## src/rtl/dma_regfile.sv

```systemverilog
// Shared DMA definitions: scheduler state encoding, AXI burst encoding and
// the AXI 4 KB page size that INCR bursts must not cross.
package dma_regfile;

   typedef enum logic [2:0] {
      ST_IDLE    = 3'd0,
      ST_CHECK   = 3'd1,
      ST_RD_CMD  = 3'd2,
      ST_RD_WAIT = 3'd3,
      ST_WR_CMD  = 3'd4,
      ST_WR_WAIT = 3'd5
   } dma_sched_state_t;

   typedef enum logic [1:0] {
      BURST_FIXED = 2'b00,
      BURST_INCR  = 2'b01,
      BURST_WRAP  = 2'b10,
      BURST_ERR   = 2'b11
   } dma_burst_t;

   localparam logic [31:0] BOUNDARY_4KB = 32'd4096;

endpackage

```

## src/rtl/dma_chunk_calc.sv

```systemverilog
// Chunk sizing for one burst: limits the remaining byte count to what a
// single AXI burst may legally carry and derives the AXI beat count - 1.
module dma_chunk_calc
   import dma_regfile::*;
#(
   parameter int DATA_BYTES = 4,
   parameter int MAX_BEATS  = 16
) (
   input  logic [31:0] remaining,
   input  logic [31:0] src,
   input  logic [31:0] dst,
   input  dma_burst_t  burst,
   output logic [31:0] chunk_bytes,
   output logic [7:0]  cmd_len
);

   localparam logic [31:0] MAX_BYTES = 32'(MAX_BEATS * DATA_BYTES);
   localparam int          SHIFT     = $clog2(DATA_BYTES);

   logic [31:0] src_room;
   logic [31:0] dst_room;
   logic [31:0] beats;

   // Pick the burst size: FIXED caps at the beat limit, INCR also stops at
   // either address's next 4 KB page, WRAP moves everything in one burst.
   always_comb begin
      src_room    = BOUNDARY_4KB - {20'd0, src[11:0]};
      dst_room    = BOUNDARY_4KB - {20'd0, dst[11:0]};
      chunk_bytes = (remaining < MAX_BYTES) ? remaining : MAX_BYTES;
      case (burst)
         BURST_INCR: begin
            if (src_room < chunk_bytes) chunk_bytes = src_room;
            if (dst_room < chunk_bytes) chunk_bytes = dst_room;
         end
         BURST_WRAP: chunk_bytes = remaining;
         default: ;
      endcase
      beats   = chunk_bytes >> SHIFT;
      cmd_len = 8'(beats - 32'd1);
   end

endmodule

```

## src/rtl/dma_xfer_sched.sv

```systemverilog
// DMA transfer sequencer: validates a programmed transfer, splits it into
// AXI-legal bursts and moves each burst store-and-forward (read command,
// read completion, write command, write completion) before the next one.
//
// Command handshakes: *_cmd_valid rises with its payload already set, and
// valid plus payload stay frozen until the clock edge where ready is seen
// high; valid drops right after that edge. Payload holds its last value.
module dma_xfer_sched
   import dma_regfile::*;
#(
   parameter int DATA_BYTES = 4,
   parameter int MAX_BEATS  = 16
) (
   input  logic             clk,
   input  logic             rst_n,
   input  logic [31:0]      cfg_src,
   input  logic [31:0]      cfg_dst,
   input  logic [31:0]      cfg_len,
   input  logic [1:0]       cfg_burst,
   input  logic             start,
   input  logic             irq_en,
   input  logic             sts_clr,
   output logic             rd_cmd_valid,
   input  logic             rd_cmd_ready,
   output logic [31:0]      rd_cmd_addr,
   output logic [7:0]       rd_cmd_len,
   output logic [1:0]       rd_cmd_burst,
   input  logic             rd_done,
   input  logic             rd_err,
   output logic             wr_cmd_valid,
   input  logic             wr_cmd_ready,
   output logic [31:0]      wr_cmd_addr,
   output logic [7:0]       wr_cmd_len,
   output logic [1:0]       wr_cmd_burst,
   input  logic             wr_done,
   input  logic             wr_err,
   output logic             busy,
   output logic             sts_done,
   output logic             sts_err,
   output logic             irq,
   output dma_sched_state_t dbg_state
);

   localparam logic [31:0] ALIGN_MASK = 32'(DATA_BYTES - 1);
   localparam logic [31:0] WRAP_LEN2  = 32'(2 * DATA_BYTES);
   localparam logic [31:0] WRAP_LEN4  = 32'(4 * DATA_BYTES);
   localparam logic [31:0] WRAP_LEN8  = 32'(8 * DATA_BYTES);
   localparam logic [31:0] WRAP_LEN16 = 32'(16 * DATA_BYTES);

   dma_sched_state_t state;
   logic [31:0]      src;
   logic [31:0]      dst;
   logic [31:0]      remaining;
   logic [31:0]      chunk;
   logic [7:0]       xfer_len;
   dma_burst_t       burst;
   logic             ien;
   logic             first;

   logic [31:0]      calc_chunk;
   logic [7:0]       calc_len;
   logic             wrap_len_ok;
   logic [31:0]      wrap_mask;
   logic             cfg_bad;

   dma_chunk_calc #(
      .DATA_BYTES (DATA_BYTES),
      .MAX_BEATS  (MAX_BEATS)
   ) u_chunk_calc (
      .remaining   (remaining),
      .src         (src),
      .dst         (dst),
      .burst       (burst),
      .chunk_bytes (calc_chunk),
      .cmd_len     (calc_len)
   );

   // Legality of the latched transfer; only consulted for the first chunk.
   always_comb begin
      wrap_len_ok = (remaining == WRAP_LEN2) || (remaining == WRAP_LEN4) ||
                    (remaining == WRAP_LEN8) || (remaining == WRAP_LEN16);
      wrap_mask   = remaining - 32'd1;
      cfg_bad     = (remaining == 32'd0) ||
                    ((src & ALIGN_MASK) != 32'd0) ||
                    ((dst & ALIGN_MASK) != 32'd0) ||
                    ((remaining & ALIGN_MASK) != 32'd0) ||
                    (burst == BURST_ERR) ||
                    ((burst == BURST_WRAP) &&
                     (!wrap_len_ok || ((src & wrap_mask) != 32'd0) ||
                      ((dst & wrap_mask) != 32'd0)));
   end

   // Sequencer FSM with working registers, command outputs and sticky status.
   always_ff @(posedge clk or negedge rst_n) begin
      if (!rst_n) begin
         state        <= ST_IDLE;
         src          <= '0;
         dst          <= '0;
         remaining    <= '0;
         chunk        <= '0;
         xfer_len     <= '0;
         burst        <= BURST_FIXED;
         ien          <= 1'b0;
         first        <= 1'b0;
         rd_cmd_valid <= 1'b0;
         rd_cmd_addr  <= '0;
         rd_cmd_len   <= '0;
         rd_cmd_burst <= '0;
         wr_cmd_valid <= 1'b0;
         wr_cmd_addr  <= '0;
         wr_cmd_len   <= '0;
         wr_cmd_burst <= '0;
         sts_done     <= 1'b0;
         sts_err      <= 1'b0;
      end else begin
         // A clear is overridden by any status set later in this block.
         if (sts_clr) begin
            sts_done <= 1'b0;
            sts_err  <= 1'b0;
         end
         case (state)
            ST_IDLE: begin
               if (start) begin
                  src       <= cfg_src;
                  dst       <= cfg_dst;
                  remaining <= cfg_len;
                  burst     <= dma_burst_t'(cfg_burst);
                  ien       <= irq_en;
                  first     <= 1'b1;
                  sts_done  <= 1'b0;
                  sts_err   <= 1'b0;
                  state     <= ST_CHECK;
               end
            end
            ST_CHECK: begin
               first <= 1'b0;
               if (first && cfg_bad) begin
                  sts_err  <= 1'b1;
                  sts_done <= 1'b0;
                  state    <= ST_IDLE;
               end else begin
                  chunk        <= calc_chunk;
                  xfer_len     <= calc_len;
                  rd_cmd_valid <= 1'b1;
                  rd_cmd_addr  <= src;
                  rd_cmd_len   <= calc_len;
                  rd_cmd_burst <= burst;
                  state        <= ST_RD_CMD;
               end
            end
            ST_RD_CMD: begin
               if (rd_cmd_ready) begin
                  rd_cmd_valid <= 1'b0;
                  state        <= ST_RD_WAIT;
               end
            end
            ST_RD_WAIT: begin
               if (rd_done) begin
                  if (rd_err) begin
                     sts_err  <= 1'b1;
                     sts_done <= 1'b0;
                     state    <= ST_IDLE;
                  end else begin
                     wr_cmd_valid <= 1'b1;
                     wr_cmd_addr  <= dst;
                     wr_cmd_len   <= xfer_len;
                     wr_cmd_burst <= burst;
                     state        <= ST_WR_CMD;
                  end
               end
            end
            ST_WR_CMD: begin
               if (wr_cmd_ready) begin
                  wr_cmd_valid <= 1'b0;
                  state        <= ST_WR_WAIT;
               end
            end
            ST_WR_WAIT: begin
               if (wr_done) begin
                  if (wr_err) begin
                     sts_err  <= 1'b1;
                     sts_done <= 1'b0;
                     state    <= ST_IDLE;
                  end else begin
                     remaining <= remaining - chunk;
                     if (burst == BURST_INCR) begin
                        src <= src + chunk;
                        dst <= dst + chunk;
                     end
                     if (remaining == chunk) begin
                        sts_done <= 1'b1;
                        sts_err  <= 1'b0;
                        state    <= ST_IDLE;
                     end else begin
                        state <= ST_CHECK;
                     end
                  end
               end
            end
            default: state <= ST_IDLE;
         endcase
      end
   end

   // Status decode straight from registers so reset clears them at once.
   always_comb begin
      busy      = (state != ST_IDLE);
      irq       = ien & (sts_done | sts_err);
      dbg_state = state;
   end

endmodule

```

## config.mk

```make
export PLATFORM = ihp-sg13g2
export DESIGN_NAME = dma_xfer_sched
export DESIGN_NICKNAME = d
export VERILOG_FILES = /design/src/rtl/dma_regfile.sv /design/src/rtl/dma_chunk_calc.sv /design/src/rtl/dma_xfer_sched.sv
export SDC_FILE = /design/constraint.sdc
export NUM_CORES = 1
export LEC_CHECK = 0
export BUFFER_PORTS_ARGS = -buffer_cell sg13g2_buf_2
export CORE_UTILIZATION = 50
export DETAILED_ROUTE_END_ITERATION = 8
export GPL_ROUTABILITY_DRIVEN = 0
export HOLD_SLACK_MARGIN = 0.03
export PLACE_DENSITY = 0.71
export SYNTH_ARGS = -nofsm -noshare
export SYNTH_HDL_FRONTEND = slang
export SYNTH_SLANG_ARGS = --single-unit
```

## constraint.sdc

```tcl
create_clock -name clk -period 3.3 [get_ports clk]
set_input_delay 0 -clock clk [delete_from_list [all_inputs] [get_ports clk]]
set_output_delay 0 -clock clk [all_outputs]
set_load 0.05 [all_outputs]
```

### Yosys cells after proc, flatten, opt, wreduce, memory -nomap -nowiden

Index checks and enable logic that the tools add are counted.

| storage, ports and cells | value |
|---|---|
| input port bits | 109 |
| output and inout bits | 93 |
| register bits after elaboration | 223 |

| operators by class | value |
|---|---|
| reduce and logical (&&, ||, !) cells | 34 |
| bitwise gates (word level) | 6 |
| magnitude comparators | 3 |
| eq/ne operators | 22 |
| $add $sub $neg | 7 |
| mux-type cells | 56 |

Operators with widths:

| operator | number |
|---|---|
| $mux 32 | 15 |
| $pmux 32 s2 | 4 |
| $reduce_bool 32->1 | 5 |
| $add 32x32->32 | 2 |
| $and 32x32->32 | 2 |
| $lt 32x32->1 | 2 |
| $eq 32x32->1 | 1 |
| $eq 32x4->1 const B | 1 |
| $eq 32x5->1 const B | 1 |
| $eq 32x6->1 const B | 1 |
| $eq 32x7->1 const B | 1 |
| $logic_not 32->1 | 1 |
| $lt 32x7->1 const B | 1 |
| $sub 32x1->32 const B | 1 |
| $sub 32x32->32 | 1 |
| $sub 13x12->14 const A | 2 |
| $mux 1 | 24 |
| $mux 3 | 6 |
| $ne 2x2->1 const B | 9 |
| $pmux 3 s6 | 1 |
| $logic_or 1x1->1 | 10 |
| $reduce_and 5->1 | 2 |
| $pmux 1 s4 | 2 |
| $reduce_and 4->1 | 2 |
| other kinds (18) | 31 |

### Longest topological paths before layout

Gate-level depths: netlist (run 1).

| logic depth | value |
|---|---|
| depth after elaboration | 12 |
| gate-level depth with buffers | 23 |
| gate-level depth less buffers | 17 |

### Hierarchy

From an unflattened synthesis (run 1), not the netlist that was laid out.

| second synthesis, totals | value |
|---|---|
| cell total of the unflattened synthesis | 2096 |
| area, all modules | 29690.2 sq um |

By module, submodules not included:

| module | cells an instance | area an instance (sq um) | sequential area each (sq um) | instances |
|---|---|---|---|---|
| dma_xfer_sched | 1863 | 27310.0 | 10924.5 | 1 |
| dma_chunk_calc | 233 | 2380.2 | 0.0 | 1 |

### Worst setup path after synthesis (run 1)

Ideal clock, no wire load.

| timing path | value |
|---|---|
| path type | register to register |
| from | reg src[0] |
| to | reg xfer_len[7] |
| setup slack | 0.627 ns |
| stages on the path, launching flop included | 24 |
| period minus slack after synthesis | 2.673 ns |
| library setup time | 0.132 ns |
| data arrival time | 2.541 ns |
| cells stage by stage | dfrbpq_1 > buf_2 > or4_1 > buf_1 > xor2_1 > inv_1 > a22oi_1 > a22oi_1 > o21ai_1 > buf_4 > mux2_1 > a221oi_1 > a21o_1 > a22oi_1 > nor2_1 > buf_4 > mux2_1 > o21ai_1 > buf_4 > nor3_2 > nand3_1 > buf_2 > mux2_1 > nand4_1 |

| on the way | value |
|---|---|
| cells in the longest elaborated chain, start to end | 9 |

RTL lines:

| what | RTL line | text |
|---|---|---|
| start: declaration | dma_xfer_sched.sv:51 | `logic [31:0] src;` |
| start signal: assignment | dma_xfer_sched.sv:124 | `src <= cfg_src;` |
| start signal: assignment | dma_xfer_sched.sv:187 | `src <= src + chunk;` |
| parallel branches: the longest is 9 deep, another holds $lt 32x32->1 | - |  |
| end signal: assignment | dma_xfer_sched.sv:143 | `xfer_len <= calc_len;` |
| end: declaration | dma_xfer_sched.sv:55 | `logic [7:0] xfer_len;` |

Several ways; the timed one is not identified. The select of a mux whose other input is x is not followed.
A chain may end at the register's enable or synchronous reset.

### Final worst setup path (run 1)

| timing path | value |
|---|---|
| from | reg remaining[29] |
| to | reg xfer_len[7] |

| on the way | value |
|---|---|
| cells in the longest elaborated chain, start to end | 12 |

RTL lines:

| what | RTL line | text |
|---|---|---|
| start: declaration | dma_xfer_sched.sv:53 | `logic [31:0] remaining;` |
| start signal: assignment | dma_xfer_sched.sv:126 | `remaining <= cfg_len;` |
| start signal: assignment | dma_xfer_sched.sv:185 | `remaining <= remaining - chunk;` |
| parallel branches: the longest is 12 deep, another holds $lt 32x7->1 | - |  |

Several ways; the timed one is not identified. The select of a mux whose other input is x is not followed.

==> impl_results.html, run 1 <==
<table>
<tr><th>Metric</th><th>Value</th></tr>
<tr><th colspan="2">Timing</th></tr>
<tr><td>Maximum frequency from static timing analysis</td><td>0.315 GHz</td></tr>
<tr><td>Count of final setup violators</td><td>0</td></tr>
<tr><td>Pins over their fanout limit</td><td>0</td></tr>
<tr><td>Min cycle time layout</td><td>3.17 ns</td></tr>
<tr><td>Tcrit/Tclk final</td><td>96.1%</td></tr>
<tr><td>Worst clock skew on the final layout</td><td>0.00688 ns</td></tr>
<tr><td>Final Hold Violating Endpoints</td><td>0</td></tr>
<tr><td>Max transition margin</td><td>74.9%</td></tr>
<tr><td>Slew at the pin closest to its max-slew limit</td><td>0.629 ns</td></tr>
<tr><td>Number of pins with negative max-slew slack in the final report</td><td>0</td></tr>
<tr><td>Setup TNS after final layout</td><td>0 ns</td></tr>
<tr><th colspan="2">Cells and area</th></tr>
<tr><td>Antenna cells</td><td>0</td></tr>
<tr><td>Area growth from synthesis to layout</td><td>14.1%</td></tr>
<tr><td>Filler Cell Count</td><td>3,094</td></tr>
<tr><td>End-of-flow core utilization</td><td>58.1%</td></tr>
<tr><td>Net total in the final layout</td><td>2,516</td></tr>
<tr><td>Share of final-layout standard cells stronger than drive strength 1</td><td>12.0%</td></tr>
<tr><td>Fin cells</td><td>2,406</td></tr>
<tr><td>Summed area of non-filler cells in the final layout</td><td>33,400 um^2</td></tr>
<tr><th colspan="2">Synthesis</th></tr>
<tr><td>Flops &amp; latches, synth</td><td>223</td></tr>
<tr><td>Portion of synthesized cell area occupied by the leading cell type</td><td>37.3%</td></tr>
<tr><td>Cell count after synthesis</td><td>2,084</td></tr>
<tr><td>Netlist cell types</td><td>42</td></tr>
<tr><td>Warning count from the yosys run</td><td>1</td></tr>
<tr><td>Leading area contributor after synthesis</td><td>sg13g2_dfrbpq_1</td></tr>
<tr><td>Sequential element share of the synthesized area</td><td>37.3%</td></tr>
<tr><td>Most used flip-flop cell after synthesis</td><td>sg13g2_dfrbpq_1</td></tr>
<tr><td>Top cells by area in the synthesized netlist</td><td>sg13g2_dfrbpq_1 (37%), sg13g2_o21ai_1 (10%), sg13g2_nand3_1 (5.2%), sg13g2_xnor2_1 (5.1%), sg13g2_buf_1 (4.5%)</td></tr>
<tr><td>Number of nets in the synthesized netlist</td><td>2,193</td></tr>
<tr><td>Synthesized area per cell</td><td>14.1 um^2</td></tr>
<tr><td>Total standard cell area after synthesis</td><td>29,300 um^2</td></tr>
<tr><th colspan="2">Clocking</th></tr>
<tr><td>Clock slew seen by the registers of the worst setup and hold paths</td><td>0.03 ns</td></tr>
<tr><td>CTS H-tree depth</td><td>2</td></tr>
<tr><td>Clock tree from TritonCTS</td><td>built</td></tr>
<tr><td>Insertion delay to the later sink of the worst-skew pair</td><td>0.31 ns</td></tr>
<tr><td>CTS sink cnt</td><td>223</td></tr>
<tr><td>Cell chosen for the clock root</td><td>sg13g2_buf_8</td></tr>
<tr><td>TritonCTS buffer count</td><td>33</td></tr>
<tr><td>CTS Buffer Depth</td><td>3</td></tr>
<tr><th colspan="2">Die</th></tr>
<tr><td>Die area</td><td>76,700 um^2</td></tr>
<tr><td>Area of the core</td><td>57,500 um^2</td></tr>
<tr><td>Horizontal die dimension</td><td>277 um</td></tr>
<tr><td>Number of placement rows</td><td>63</td></tr>
<tr><td>Effective utilization at floorplan</td><td>50.9%</td></tr>
<tr><td>Tap cell count</td><td>0</td></tr>
<tr><td>Die height</td><td>277 um</td></tr>
<tr><td>Top-level I/O count</td><td>202</td></tr>
<tr><th colspan="2">Pwr</th></tr>
<tr><td>Areal power density over the cells</td><td>474 nW/um^2</td></tr>
<tr><td>Peak supply drop</td><td>8.52 mV</td></tr>
<tr><td>Total design power</td><td>15.8 mW</td></tr>
<tr><td>Reported leakage power</td><td>1720 nW</td></tr>
<tr><th colspan="2">Detailed routing</th></tr>
<tr><td>Overall routed net length</td><td>71,400 um</td></tr>
<tr><td>Total via count after detailed routing</td><td>16,300</td></tr>
<tr><td>Violation count after the first detailed-routing iteration</td><td>1,271</td></tr>
<tr><td>ANT nets after route</td><td>0</td></tr>
<tr><td>Routed length per placed instance</td><td>29.7 um</td></tr>
<tr><td>Remaining routing DRC violations</td><td>0</td></tr>
<tr><td>Vias per cell</td><td>6.76</td></tr>
<tr><td>Number of iterations in the first detailed-routing pass</td><td>4</td></tr>
<tr><th colspan="2">GRT</th></tr>
<tr><td>Total congestion overflow</td><td>0</td></tr>
<tr><td>Overall routing resource usage</td><td>11.8%</td></tr>
<tr><td>Number of global-route vias before repair</td><td>15,600</td></tr>
<tr><td>Antenna violations before repair</td><td>0</td></tr>
<tr><td>Wire length of the first global-routing pass</td><td>109,000 um</td></tr>
<tr><td>Largest net degree at the start of global routing</td><td>9</td></tr>
<tr><th colspan="2">Critical path</th></tr>
<tr><td>Type of the setup path with the least slack</td><td>reg2reg</td></tr>
<tr><td>Reg2reg end</td><td>xfer_len[7]</td></tr>
<tr><td>Count of cells along the worst register-to-register path</td><td>21</td></tr>
<tr><td>Worst R2R Setup Slack</td><td>0.13 ns</td></tr>
<tr><td>Worst EP required</td><td>3.48 ns</td></tr>
<tr><td>Setup crit start kind</td><td>flop</td></tr>
<tr><td>Kind of end point of the critical path</td><td>flop</td></tr>
<tr><td>Arrival time of data at the critical path endpoint</td><td>3.35 ns</td></tr>
<tr><td>Largest driver fanout on the critical path</td><td>8</td></tr>
<tr><td>Worst reg2reg startpoint</td><td>remaining[29]</td></tr>
<tr><th colspan="2">Placed design</th></tr>
<tr><td>Total placed cells including tap cells</td><td>2,248</td></tr>
<tr><td>Post-DP HPWL</td><td>56,000 um</td></tr>
<tr><td>Count of input and output buffers</td><td>201</td></tr>
<tr><td>Cell area after placement</td><td>30,000 um^2</td></tr>
<tr><th colspan="2">Flow run</th></tr>
<tr><td># Max-Cap Violations</td><td>0</td></tr>
<tr><th colspan="2">Min path</th></tr>
<tr><td>Worst hold path class</td><td>in2async</td></tr>
<tr><th colspan="2">Run status</th></tr>
<tr><td>Status</td><td>finished clean</td></tr>
</table>
[synth_stat cells, types with 7 or more instances]
library cell       n
sg13g2_a21o_1     37
sg13g2_a21oi_1    84
sg13g2_a221oi_1   20
sg13g2_a22oi_1   109
sg13g2_and2_1     23
sg13g2_buf_1     183
sg13g2_buf_16      7
sg13g2_buf_2      23
sg13g2_buf_4      22
sg13g2_buf_8      22
sg13g2_dfrbpq_1  223
sg13g2_inv_1     123
sg13g2_inv_2       8
sg13g2_mux2_1     72
sg13g2_nand2_1   159
sg13g2_nand2b_1   25
sg13g2_nand3_1   167
sg13g2_nand3b_1   10
sg13g2_nand4_1    41
sg13g2_nor2_1    131
sg13g2_nor2b_1    20
sg13g2_nor3_1     48
sg13g2_nor4_1     24
sg13g2_o21ai_1   334
sg13g2_or2_1      12
sg13g2_or4_1       9
sg13g2_xnor2_1   102
sg13g2_xor2_1     15
[stage by stage]
step	setup WS, ns	hold slack, ns
6_report	0.128	0.0924
5_1_grt	-0.0434	0.0710
4_1_cts	0.000379	0.0590
3_5_place_dp	0.0297	0.164
3_3_place_gp	0.185	0.155
2_1_floorplan	0.627	0.0817
[worst max-delay path: stages (launching register included)]
cell             delay, ns
sg13g2_dfrbpq_1       0.26
sg13g2_nor4_2         0.20
sg13g2_nand3_1        0.14
sg13g2_buf_4          0.12
sg13g2_nor3_1         0.14
sg13g2_buf_1          0.15
sg13g2_buf_1          0.16
sg13g2_inv_1          0.11
sg13g2_o21ai_1        0.16
sg13g2_a21oi_1        0.14
sg13g2_o21ai_1        0.12
sg13g2_buf_2          0.12
sg13g2_nand4_1        0.12
sg13g2_a22oi_1        0.11
sg13g2_nor2_1         0.12
sg13g2_mux2_1         0.16
sg13g2_o21ai_1        0.09
sg13g2_nor3_2         0.16
sg13g2_nand3_1        0.12
sg13g2_buf_4          0.11
sg13g2_mux2_1         0.14
sg13g2_nand4_1        0.09
[cell families after synthesis]
group / after synthesis / share of synthesized area, %
AOI/OAI and AO/OA: 591 / 19.9
xor gates and xnor gates: 117 / 5.80
buffers and inverters: 389 / 11.7
DFF: 223 / 37.3
muxes: 72 / 4.46
and+or+nand+nor: 692 / 20.8
[routing by layer]
metal / wire (um) / vias to the layer above / global-route usage [%]
Metal5: 146 / - / 0.0945
Metal4: 4800 / 10 / 0.714
Metal2: 36000 / 7498 / 29.6
Metal1: - / 8024 / -
Metal3: 30400 / 724 / 17.8
[sequential cells by signal, indices dropped and copies added (netlist names)]
| signal | cells |
|---|---|
| wr_cmd_valid | 1 |
| ien | 1 |
| dbg_state | 3 |
| dst | 32 |
| first | 1 |
| rd_cmd_addr | 32 |
| wr_cmd_addr | 32 |
| wr_cmd_len | 8 |
| rd_cmd_burst | 2 |
| xfer_len | 8 |
| sts_done | 1 |
| rd_cmd_valid | 1 |
| remaining | 32 |
| burst | 2 |
| sts_err | 1 |
| wr_cmd_burst | 2 |
| src | 32 |
| chunk | 32 |
[cell usage in the layout, fill, tap and decap left out, types with 23 or more instances in the layout]
master / count
sg13g2_a21o_1: 37
sg13g2_buf_16: 28
sg13g2_dfrbpq_1: 223
sg13g2_dlygate4sd3_1: 109
sg13g2_nand2_1: 159
sg13g2_buf_1: 214
sg13g2_a21oi_1: 84
sg13g2_nor3_1: 46
sg13g2_mux2_1: 72
sg13g2_nand2b_1: 25
sg13g2_xnor2_1: 102
sg13g2_nand4_1: 41
sg13g2_nor2_1: 131
sg13g2_nand3_1: 167
sg13g2_inv_1: 124
sg13g2_buf_2: 216
sg13g2_a22oi_1: 109
sg13g2_o21ai_1: 334
sg13g2_and2_1: 23
[worst max-delay path by stage]
stage / start / to / slack (ns) / cells past startpoint
floorplan: src[0] / xfer_len[7] / 0.63 / 23
global placement: remaining[10] / xfer_len[7] / 0.18 / 18
detailed placement: remaining[10] / xfer_len[7] / 0.03 / 18
CTS: remaining[29] / xfer_len[7] / 0.0004 / 18
global route: remaining[29] / xfer_len[7] / -0.04 / 22
finish: remaining[29] / xfer_len[7] / 0.13 / 21
[where the power goes]
part	internal, mW	switching (mW)
clock network	1.34	0.798
registers	5.38	0.849
logic	2.64	4.82
[cell type report]
| cell class | count | area [um^2] | share of cell area [%] |
|---|---|---|---|
| Multi-Input combinational cell | 1472 | 15000 | 44.8 |
| Clock inverter | 1 | 5.44 | 0.0163 |
| Timing Repair Buffer | 545 | 5380 | 16.1 |
| Clock buffer | 33 | 1390 | 4.15 |
| Inverter | 132 | 738 | 2.21 |
| Sequential cell | 223 | 10900 | 32.7 |
[repair_timing]
action                                  4_1_cts  5_1_grt
gates resized for setup                       0        6
setup buffers                                 0       15
hold buffers                                109        0
pin swaps                                     1       11
endpoints found under the hold margin       104        0
endpoints found under the setup margin        1       15
(Power assumes the default switching activity.)
==> inputs of run 2 (changes only) <==
- CORE_ASPECT_RATIO: default -> 0.5
==> run 2 against run 1 <==
First-iteration DRC count decreased by 21%. Core utilization increased by 0.53 points. Worst hold slack got worse by 0.021 ns. Fmax increased by 2.2%. Clock power increased by 7%. Critical path depth decreased by 1. Flip-flop and latch count unchanged. Final cell count decreased by 0.54%. Highest routed layer unchanged. Clock-buffer cell count unchanged. Non-clock buffer count decreased by 13. Wire length decreased by 4.9%.
==> impl_results.html, run 2 (synthesis results as in run 1) <==
<table>
<tr><th>Metric</th><th>Value</th></tr>
<tr><th colspan="2">Detailed routing</th></tr>
<tr><td>Number of iterations in the first detailed-routing pass</td><td>5</td></tr>
<tr><td>Total via count after detailed routing</td><td>15,800</td></tr>
<tr><td>Remaining routing DRC violations</td><td>0</td></tr>
<tr><td>ANT nets after route</td><td>0</td></tr>
<tr><td>Overall routed net length</td><td>67,900 um</td></tr>
<tr><td>Vias per cell</td><td>6.58</td></tr>
<tr><td>Violation count after the first detailed-routing iteration</td><td>1,003</td></tr>
<tr><td>Routed length per placed instance</td><td>28.4 um</td></tr>
<tr><th colspan="2">Die</th></tr>
<tr><td>Effective utilization at floorplan</td><td>51.5%</td></tr>
<tr><td>Tap cell count</td><td>0</td></tr>
<tr><td>Horizontal die dimension</td><td>377 um</td></tr>
<tr><td>Die height</td><td>206 um</td></tr>
<tr><td>Top-level I/O count</td><td>202</td></tr>
<tr><td>Number of placement rows</td><td>44</td></tr>
<tr><td>Die area</td><td>77,800 um^2</td></tr>
<tr><td>Area of the core</td><td>56,800 um^2</td></tr>
<tr><th colspan="2">Cells and area</th></tr>
<tr><td>End-of-flow core utilization</td><td>58.7%</td></tr>
<tr><td>Area growth from synthesis to layout</td><td>13.9%</td></tr>
<tr><td>Commonest cells after routing, fill and taps aside</td><td>sg13g2_o21ai_1 (334), sg13g2_dfrbpq_1 (223), sg13g2_buf_2 (214), sg13g2_buf_1 (212), sg13g2_nand3_1 (167)</td></tr>
<tr><td>Share of final-layout standard cells stronger than drive strength 1</td><td>11.8%</td></tr>
<tr><td>Antenna cells</td><td>0</td></tr>
<tr><td>Filler Cell Count</td><td>3,093</td></tr>
<tr><td>Summed area of non-filler cells in the final layout</td><td>33,300 um^2</td></tr>
<tr><td>Net total in the final layout</td><td>2,503</td></tr>
<tr><td>Leading cell type in the layout, fill and taps excluded</td><td>sg13g2_o21ai_1</td></tr>
<tr><th colspan="2">Run status</th></tr>
<tr><td>Status</td><td>finished clean</td></tr>
<tr><th colspan="2">Pwr</th></tr>
<tr><td>Peak supply drop</td><td>24.1 mV</td></tr>
<tr><td>Areal power density over the cells</td><td>475 nW/um^2</td></tr>
<tr><td>Total design power</td><td>15.8 mW</td></tr>
<tr><td>Reported leakage power</td><td>1680 nW</td></tr>
<tr><th colspan="2">Critical path</th></tr>
<tr><td>Reg2reg end</td><td>src[30]</td></tr>
<tr><td>Count of cells along the worst register-to-register path</td><td>20</td></tr>
<tr><td>Type of the setup path with the least slack</td><td>reg2reg</td></tr>
<tr><td>Capturing instance or port of the critical path</td><td>src[30]</td></tr>
<tr><td>Worst EP required</td><td>3.42 ns</td></tr>
<tr><td>Largest driver fanout on the critical path</td><td>7</td></tr>
<tr><td>Worst reg2reg startpoint</td><td>chunk[1]</td></tr>
<tr><td>Start point of the critical path</td><td>chunk[1]</td></tr>
<tr><td>Arrival time of data at the critical path endpoint</td><td>3.22 ns</td></tr>
<tr><td>Setup crit start kind</td><td>flop</td></tr>
<tr><td>Kind of end point of the critical path</td><td>flop</td></tr>
<tr><td>Worst R2R Setup Slack</td><td>0.20 ns</td></tr>
<tr><th colspan="2">Clocking</th></tr>
<tr><td>Insertion delay to the later sink of the worst-skew pair</td><td>0.26 ns</td></tr>
<tr><td>CTS Buffer Depth</td><td>3</td></tr>
<tr><td>CTS sink cnt</td><td>223</td></tr>
<tr><td>TritonCTS buffer count</td><td>33</td></tr>
<tr><td>Clock slew seen by the registers of the worst setup and hold paths</td><td>0.03 ns</td></tr>
<tr><td>Clock tree from TritonCTS</td><td>built</td></tr>
<tr><td>Cell chosen for the clock root</td><td>sg13g2_buf_16</td></tr>
<tr><td>CTS H-tree depth</td><td>2</td></tr>
<tr><th colspan="2">GRT</th></tr>
<tr><td>Largest net degree at the start of global routing</td><td>9</td></tr>
<tr><td>Antenna violations before repair</td><td>0</td></tr>
<tr><td>Overall routing resource usage</td><td>11.0%</td></tr>
<tr><td>Wire length of the first global-routing pass</td><td>104,000 um</td></tr>
<tr><td>Global routing's busiest layer</td><td>Metal2</td></tr>
<tr><td>Total congestion overflow</td><td>0</td></tr>
<tr><td>Metal2 Resource Use GR</td><td>26.2%</td></tr>
<tr><td>Number of global-route vias before repair</td><td>15,700</td></tr>
<tr><td>Global-route track usage on Metal3</td><td>18.5%</td></tr>
<tr><td>GR Metal4 Demand/Resource</td><td>0.172%</td></tr>
<tr><th colspan="2">Timing</th></tr>
<tr><td>Count of final setup violators</td><td>0</td></tr>
<tr><td>Slew at the pin closest to its max-slew limit</td><td>0.603 ns</td></tr>
<tr><td>Final Hold Violating Endpoints</td><td>0</td></tr>
<tr><td>Max transition margin</td><td>75.9%</td></tr>
<tr><td>Worst clock skew on the final layout</td><td>0.00741 ns</td></tr>
<tr><td>Maximum frequency from static timing analysis</td><td>0.322 GHz</td></tr>
<tr><td>Min cycle time layout</td><td>3.10 ns</td></tr>
<tr><td>Tcrit/Tclk final</td><td>94.1%</td></tr>
<tr><td>Number of pins with negative max-slew slack in the final report</td><td>0</td></tr>
<tr><td>Unrepaired setup endpoints after global routing</td><td>true</td></tr>
<tr><td>Pins over their fanout limit</td><td>0</td></tr>
<tr><th colspan="2">Min path</th></tr>
<tr><td>Worst hold path class</td><td>in2reg</td></tr>
<tr><td>Critical hold path startpoint</td><td>rd_done</td></tr>
<tr><th colspan="2">Placed design</th></tr>
<tr><td>Cell area after placement</td><td>30,000 um^2</td></tr>
<tr><td>Count of input and output buffers</td><td>201</td></tr>
<tr><td>Post-DP HPWL</td><td>52,800 um</td></tr>
<tr><th colspan="2">Flow run</th></tr>
<tr><td># Max-Cap Violations</td><td>0</td></tr>
</table>
## run 2: cell types whose count changed in the layout (fill, tap and decap cells not counted)
cell / delta
sg13g2_nor4_2: -3
sg13g2_a21oi_1: -1
sg13g2_buf_1: -2
sg13g2_nor2_2: +1
sg13g2_nor4_1: +3
sg13g2_nor2_1: -1
sg13g2_buf_16: +5
sg13g2_dlygate4sd3_1: -5
sg13g2_buf_2: -2
sg13g2_nor3_1: -1
sg13g2_nor3_2: +1
sg13g2_buf_8: -5
sg13g2_a21oi_2: +1
sg13g2_buf_4: -4
## run 2: worst max-delay path, cell delays in order, from the launching register on
cell and delay, ns:
sg13g2_dfrbpq_1 0.26, sg13g2_a22oi_1 0.13, sg13g2_or3_2 0.21, sg13g2_nand3_1 0.11, sg13g2_nand4_1 0.18, sg13g2_buf_1 0.13, sg13g2_a22oi_1 0.13, sg13g2_or4_2 0.16
sg13g2_nand3_1 0.19, sg13g2_o21ai_1 0.08, sg13g2_nand3_1 0.10, sg13g2_buf_4 0.11, sg13g2_a221oi_1 0.15, sg13g2_buf_1 0.17, sg13g2_o21ai_1 0.15, sg13g2_a221oi_1 0.21
sg13g2_nor3_2 0.11, sg13g2_a21oi_2 0.09, sg13g2_xnor2_1 0.12, sg13g2_or4_1 0.11, sg13g2_nand4_1 0.08
## run 2: worst min-delay path by stage
stage,to,slack [ns],cells after the start
CTS,sts_err,0.03,4
finish,sts_err,0.07,4
detailed placement,wr_cmd_valid,0.16,2
global placement,wr_cmd_valid,0.15,2
floorplan,wr_cmd_valid,0.08,1
global route,sts_err,0.06,4
## run 2: metal layers
metal   wire (um)  part of all wire, %
Metal2      34200                   50
Metal3      31100                   46
Metal4       2530                  3.7
Metal5         15                0.022
## run 2: through the flow
stage,worst slack (ns),hold slack [ns],std cells,setup TNS (ns)
2_1_floorplan,0.627,0.0817,2084,0
3_3_place_gp,0.247,0.153,2249,0
3_5_place_dp,0.199,0.160,2249,0
4_1_cts,0.144,0.0327,2387,0
5_1_grt,-0.0278,0.0596,2393,-0.0278
6_report,0.196,0.0715,2393,0
## run 2: where the power goes
| part | internal [mW] | switching [mW] | total (mW) |
|---|---|---|---|
| Sequential | 5.38 | 0.841 | 6.22 |
| Combinational | 2.60 | 4.71 | 7.31 |
| Clock | 1.46 | 0.825 | 2.28 |
| Total | 9.44 | 6.38 | 15.8 |
## run 2: what timing repair did
item | in CTS | in global routing
resized for setup | 0 | 7
setup buffers | 0 | 6
endpoints found under the hold margin | 106 | 0
hold buffers | 104 | 0
endpoints found under the setup margin | 0 | 13
## run 2: final cells by class
class	count	area [um^2]	area share, %
multi-input combinational	1472	15000	44.9
clock buffer	33	1500	4.49
inverter	132	738	2.21
clock inverter	1	5.44	0.0163
sequential	223	10900	32.8
timing repair buffer	532	5210	15.6
==> inputs of run 3 (changes only) <==
- ABC_AREA: default -> 1
==> run 3 against run 2 <==
Clock-buffer cell count is the same. Core utilization is 2.7 points higher. Combinational power down 5.3%. Cell area decreased by 0.58%. Largest cell class unchanged. Sequential power is 4.7% lower. Global-route usage down 0.53 points. Critical endpoint is now xfer_len[7]. Final cell count increased by 7.9%. Synthesized area is 5.3% lower. Fmax shrank 4.5%. Synthesized cell count increased by 2.8%. Critical path type unchanged. Critical path depth increased by 13. Sequential share of layout area rose by 0.29 points.
==> impl_results.html, run 3 <==
<table>
<tr><th>Metric</th><th>Value</th></tr>
<tr><th colspan="2">Cells and area</th></tr>
<tr><td>Filler Cell Count</td><td>2,953</td></tr>
<tr><td>Commonest cells after routing, fill and taps aside</td><td>sg13g2_nand2_1 (382), sg13g2_o21ai_1 (290), sg13g2_buf_1 (234), sg13g2_inv_1 (231), sg13g2_buf_2 (211)</td></tr>
<tr><td>Net total in the final layout</td><td>2,692</td></tr>
<tr><td>Area growth from synthesis to layout</td><td>19.5%</td></tr>
<tr><td>Leading cell type in the layout, fill and taps excluded</td><td>sg13g2_nand2_1</td></tr>
<tr><td>Antenna cells</td><td>0</td></tr>
<tr><td>Share of final-layout standard cells stronger than drive strength 1</td><td>18.1%</td></tr>
<tr><th colspan="2">Clocking</th></tr>
<tr><td>Cell chosen for the clock root</td><td>sg13g2_buf_16</td></tr>
<tr><td>Insertion delay to the later sink of the worst-skew pair</td><td>0.26 ns</td></tr>
<tr><td>CTS sink cnt</td><td>223</td></tr>
<tr><td>Clock slew seen by the registers of the worst setup and hold paths</td><td>0.03 ns</td></tr>
<tr><td>TritonCTS buffer count</td><td>33</td></tr>
<tr><td>CTS H-tree depth</td><td>2</td></tr>
<tr><td>Clock tree from TritonCTS</td><td>built</td></tr>
<tr><td>CTS Buffer Depth</td><td>3</td></tr>
<tr><th colspan="2">Pwr</th></tr>
<tr><td>Reported leakage power</td><td>1520 nW</td></tr>
<tr><td>Peak supply drop</td><td>7.62 mV</td></tr>
<tr><td>Areal power density over the cells</td><td>456 nW/um^2</td></tr>
<tr><th colspan="2">Flow run</th></tr>
<tr><td># Max-Cap Violations</td><td>0</td></tr>
<tr><th colspan="2">Detailed routing</th></tr>
<tr><td>Violation count after the first detailed-routing iteration</td><td>891</td></tr>
<tr><td>Detailed-routed wire length on Metal3</td><td>27,100 um</td></tr>
<tr><td>Overall routed net length</td><td>62,600 um</td></tr>
<tr><td>Number of iterations in the first detailed-routing pass</td><td>4</td></tr>
<tr><td>Total via count after detailed routing</td><td>15,000</td></tr>
<tr><td>Routed length per placed instance</td><td>24.2 um</td></tr>
<tr><td>Vias per cell</td><td>5.79</td></tr>
<tr><td>Metal2 Routed Length</td><td>33,200 um</td></tr>
<tr><td>Metal4 Routed Length</td><td>2290 um</td></tr>
<tr><td>Remaining routing DRC violations</td><td>0</td></tr>
<tr><td>ANT nets after route</td><td>0</td></tr>
<tr><td>Max Used Layer</td><td>Metal5</td></tr>
<tr><th colspan="2">GRT</th></tr>
<tr><td>Largest net degree at the start of global routing</td><td>9</td></tr>
<tr><td>Total congestion overflow</td><td>0</td></tr>
<tr><td>Antenna violations before repair</td><td>0</td></tr>
<tr><td>Overall routing resource usage</td><td>10.5%</td></tr>
<tr><td>Wire length of the first global-routing pass</td><td>94,200 um</td></tr>
<tr><td>Number of global-route vias before repair</td><td>14,600</td></tr>
<tr><th colspan="2">Min path</th></tr>
<tr><td>Worst hold path class</td><td>in2reg</td></tr>
<tr><th colspan="2">Critical path</th></tr>
<tr><td>Worst EP required</td><td>3.43 ns</td></tr>
<tr><td>Number of buffers and inverters on the critical path</td><td>8</td></tr>
<tr><td>Reg2reg end</td><td>xfer_len[7]</td></tr>
<tr><td>Worst R2R Setup Slack</td><td>0.05 ns</td></tr>
<tr><td>Slowest Stage Delay on Critical Path</td><td>0.22 ns</td></tr>
<tr><td>Arrival time of data at the critical path endpoint</td><td>3.39 ns</td></tr>
<tr><td>Cell seen most often among critical-path stages</td><td>sg13g2_nand2_2</td></tr>
<tr><td>Kind of end point of the critical path</td><td>flop</td></tr>
<tr><td>Count of cells along the worst register-to-register path</td><td>33</td></tr>
<tr><td>Worst reg2reg startpoint</td><td>remaining[14]</td></tr>
<tr><td>Depth of the critical timing path with buffers and inverters included</td><td>33</td></tr>
<tr><td>Cell class contributing the biggest share of worst-path delay</td><td>simple AND/OR/NAND/NOR gates</td></tr>
<tr><td>Start point of the critical path</td><td>remaining[14]</td></tr>
<tr><td>Setup crit start kind</td><td>flop</td></tr>
<tr><td>Capturing instance or port of the critical path</td><td>xfer_len[7]</td></tr>
<tr><td>Largest driver fanout on the critical path</td><td>8</td></tr>
<tr><td>Type of the setup path with the least slack</td><td>reg2reg</td></tr>
<tr><td>Highest-delay cell along the critical path</td><td>sg13g2_nor2b_2</td></tr>
<tr><th colspan="2">Die</th></tr>
<tr><td>Horizontal die dimension</td><td>368 um</td></tr>
<tr><td>Die height</td><td>202 um</td></tr>
<tr><td>Die area</td><td>74,200 um^2</td></tr>
<tr><td>Tap cell count</td><td>0</td></tr>
<tr><td>Area of the core</td><td>54,100 um^2</td></tr>
<tr><td>Top-level I/O count</td><td>202</td></tr>
<tr><td>Number of placement rows</td><td>43</td></tr>
<tr><td>Effective utilization at floorplan</td><td>51.3%</td></tr>
<tr><th colspan="2">Synthesis</th></tr>
<tr><td>Most used flip-flop cell after synthesis</td><td>sg13g2_dfrbpq_1</td></tr>
<tr><td>Flops &amp; latches, synth</td><td>223</td></tr>
<tr><td>Area share of xor/xnor cells in the synthesized design</td><td>3.40%</td></tr>
<tr><td>Leading area contributor after synthesis</td><td>sg13g2_dfrbpq_1</td></tr>
<tr><td>Largest family of logic cells by synthesized area</td><td>simple AND/OR/NAND/NOR gates</td></tr>
<tr><td>Sequential element share of the synthesized area</td><td>39.4%</td></tr>
<tr><td>Cell count after synthesis</td><td>2,142</td></tr>
<tr><td>Synthesized area per cell</td><td>13.0 um^2</td></tr>
<tr><td>Number of nets in the synthesized netlist</td><td>2,251</td></tr>
<tr><td>Complex-gate fraction of the synthesized area</td><td>18.3%</td></tr>
<tr><td>Warning count from the yosys run</td><td>1</td></tr>
<tr><td>Top cells by area in the synthesized netlist</td><td>sg13g2_dfrbpq_1 (39%), sg13g2_nand2_1 (11%), sg13g2_o21ai_1 (9.5%), sg13g2_inv_1 (4.8%), sg13g2_a21oi_1 (3.9%)</td></tr>
<tr><td>Dominant cell by count in the synthesized netlist</td><td>sg13g2_nand2_1</td></tr>
<tr><td>Most used standard cells in the synthesized netlist</td><td>sg13g2_nand2_1 (416), sg13g2_o21ai_1 (290), sg13g2_inv_1 (246)</td></tr>
<tr><td>Portion of synthesized cell area occupied by the leading cell type</td><td>39.4%</td></tr>
<tr><td>Multiplexer share of the synthesized area</td><td>0.262%</td></tr>
<tr><td>Total standard cell area after synthesis</td><td>27,700 um^2</td></tr>
<tr><td>Netlist cell types</td><td>36</td></tr>
<tr><td>Basic-gate share of the synthesized area counting and, or, nand and nor cells</td><td>26.9%</td></tr>
<tr><th colspan="2">Timing</th></tr>
<tr><td>Maximum frequency from static timing analysis</td><td>0.308 GHz</td></tr>
<tr><td>Pins over their fanout limit</td><td>0</td></tr>
<tr><td>Slew at the pin closest to its max-slew limit</td><td>0.529 ns</td></tr>
<tr><td>Max transition margin</td><td>78.9%</td></tr>
<tr><td>Final Hold Violating Endpoints</td><td>0</td></tr>
<tr><td>Min cycle time layout</td><td>3.25 ns</td></tr>
<tr><td>Worst clock skew on the final layout</td><td>0.0111 ns</td></tr>
<tr><td>Setup TNS after final layout</td><td>0 ns</td></tr>
<tr><td>Count of final setup violators</td><td>0</td></tr>
<tr><td>Unrepaired setup endpoints after global routing</td><td>true</td></tr>
<tr><td>Least setup slack across all paths after layout</td><td>0.0488 ns</td></tr>
<tr><td>Tcrit/Tclk final</td><td>98.5%</td></tr>
<tr><td>Number of pins with negative max-slew slack in the final report</td><td>0</td></tr>
<tr><th colspan="2">Placed design</th></tr>
<tr><td>Count of input and output buffers</td><td>201</td></tr>
<tr><td>Pre-CTS setup slack</td><td>0.0114 ns</td></tr>
<tr><td>Post-DP HPWL</td><td>49,000 um</td></tr>
<tr><th colspan="2">Run status</th></tr>
<tr><td>Status</td><td>finished clean</td></tr>
</table>
-- run 3: cell count changes in the layout (fill, tap and decap cells not counted), moves of 68 or more --
cell            change
sg13g2_nand2_1    +223
sg13g2_nand2_2    +117
sg13g2_inv_1      +107
sg13g2_a22oi_1     -83
sg13g2_xnor2_1     -69
sg13g2_mux2_1      -68
-- run 3: repair_timing --
| action | 4_1_cts | 5_1_grt |
|---|---|---|
| endpoints found under the hold margin | 93 | 0 |
| resized for setup | 0 | 94 |
| hold buffers | 95 | 0 |
| setup buffers | 0 | 93 |
| setup endpoints to repair | 0 | 21 |
-- run 3: worst min-delay path by stage --
stage	to	slack (ns)	cells after the start	from
6_report	remaining[31]	0.07	4	cfg_len[31]
5_1_grt	remaining[17]	0.05	4	cfg_len[17]
4_1_cts	remaining[30]	0.03	4	cfg_len[30]
3_5_place_dp	burst[1]	0.18	3	cfg_burst[1]
3_3_place_gp	burst[0]	0.17	3	cfg_burst[0]
2_1_floorplan	burst[0]	0.1	0	rst_n
-- run 3: cells by family (layout without fill, tap and decap cells) --
family	count (synthesis)	after routing
and+or+nand+nor	907	907
AOI/OAI and AO/OA	519	519
buffers and inverters	424	864
DFF	223	223
xor gates and xnor gates	65	65
muxes	4	4
-- run 3: routing by layer --
layer   up-vias  GRT usage, %
Metal1     7907             -
Metal5        -             0
Metal3      336          16.8
Metal2     6707          26.3
Metal4        4        0.0178
-- run 3: tightest hold or removal path: stages --
cell	delay [ns]
sg13g2_buf_2	0.06
sg13g2_o21ai_1	0.08
sg13g2_nand2b_1	0.10
sg13g2_nand2_1	0.03
-- run 3: final cells by class --
type | count | area (um^2) | area share (%)
clock buffers | 33 | 1500 | 4.52
clock inverters | 1 | 5.44 | 0.0164
inverters | 285 | 1680 | 5.07
multi-input cells | 1495 | 13700 | 41.4
flip-flops and latches | 223 | 11000 | 33.1
repair buffers | 545 | 5270 | 15.9
-- run 3: per-stage QoR --
| stage | util [%] | std cells | instance area (um^2) | hold slack [ns] | total power [mW] |
|---|---|---|---|---|---|
| after floorplan | - | 2142 | 27700 | 0.0970 | 10.9 |
| after global placement | 53.8 | 2360 | 29100 | 0.175 | 12.3 |
| after detailed placement | 53.8 | 2360 | 29100 | 0.181 | 12.4 |
| after CTS | 59.5 | 2489 | 32200 | 0.0327 | 14.7 |
| after global routing | 61.3 | 2582 | 33100 | 0.0485 | 16.0 |
| final | 61.3 | 2582 | 33100 | 0.0699 | 15.1 |
-- run 3: report_power, final --
group	internal, mW	total (mW)	switching (mW)
sequential	5.36	5.93	0.568
clock	1.46	2.26	0.803
combinational	2.46	6.92	4.46
total	9.28	15.1	5.83
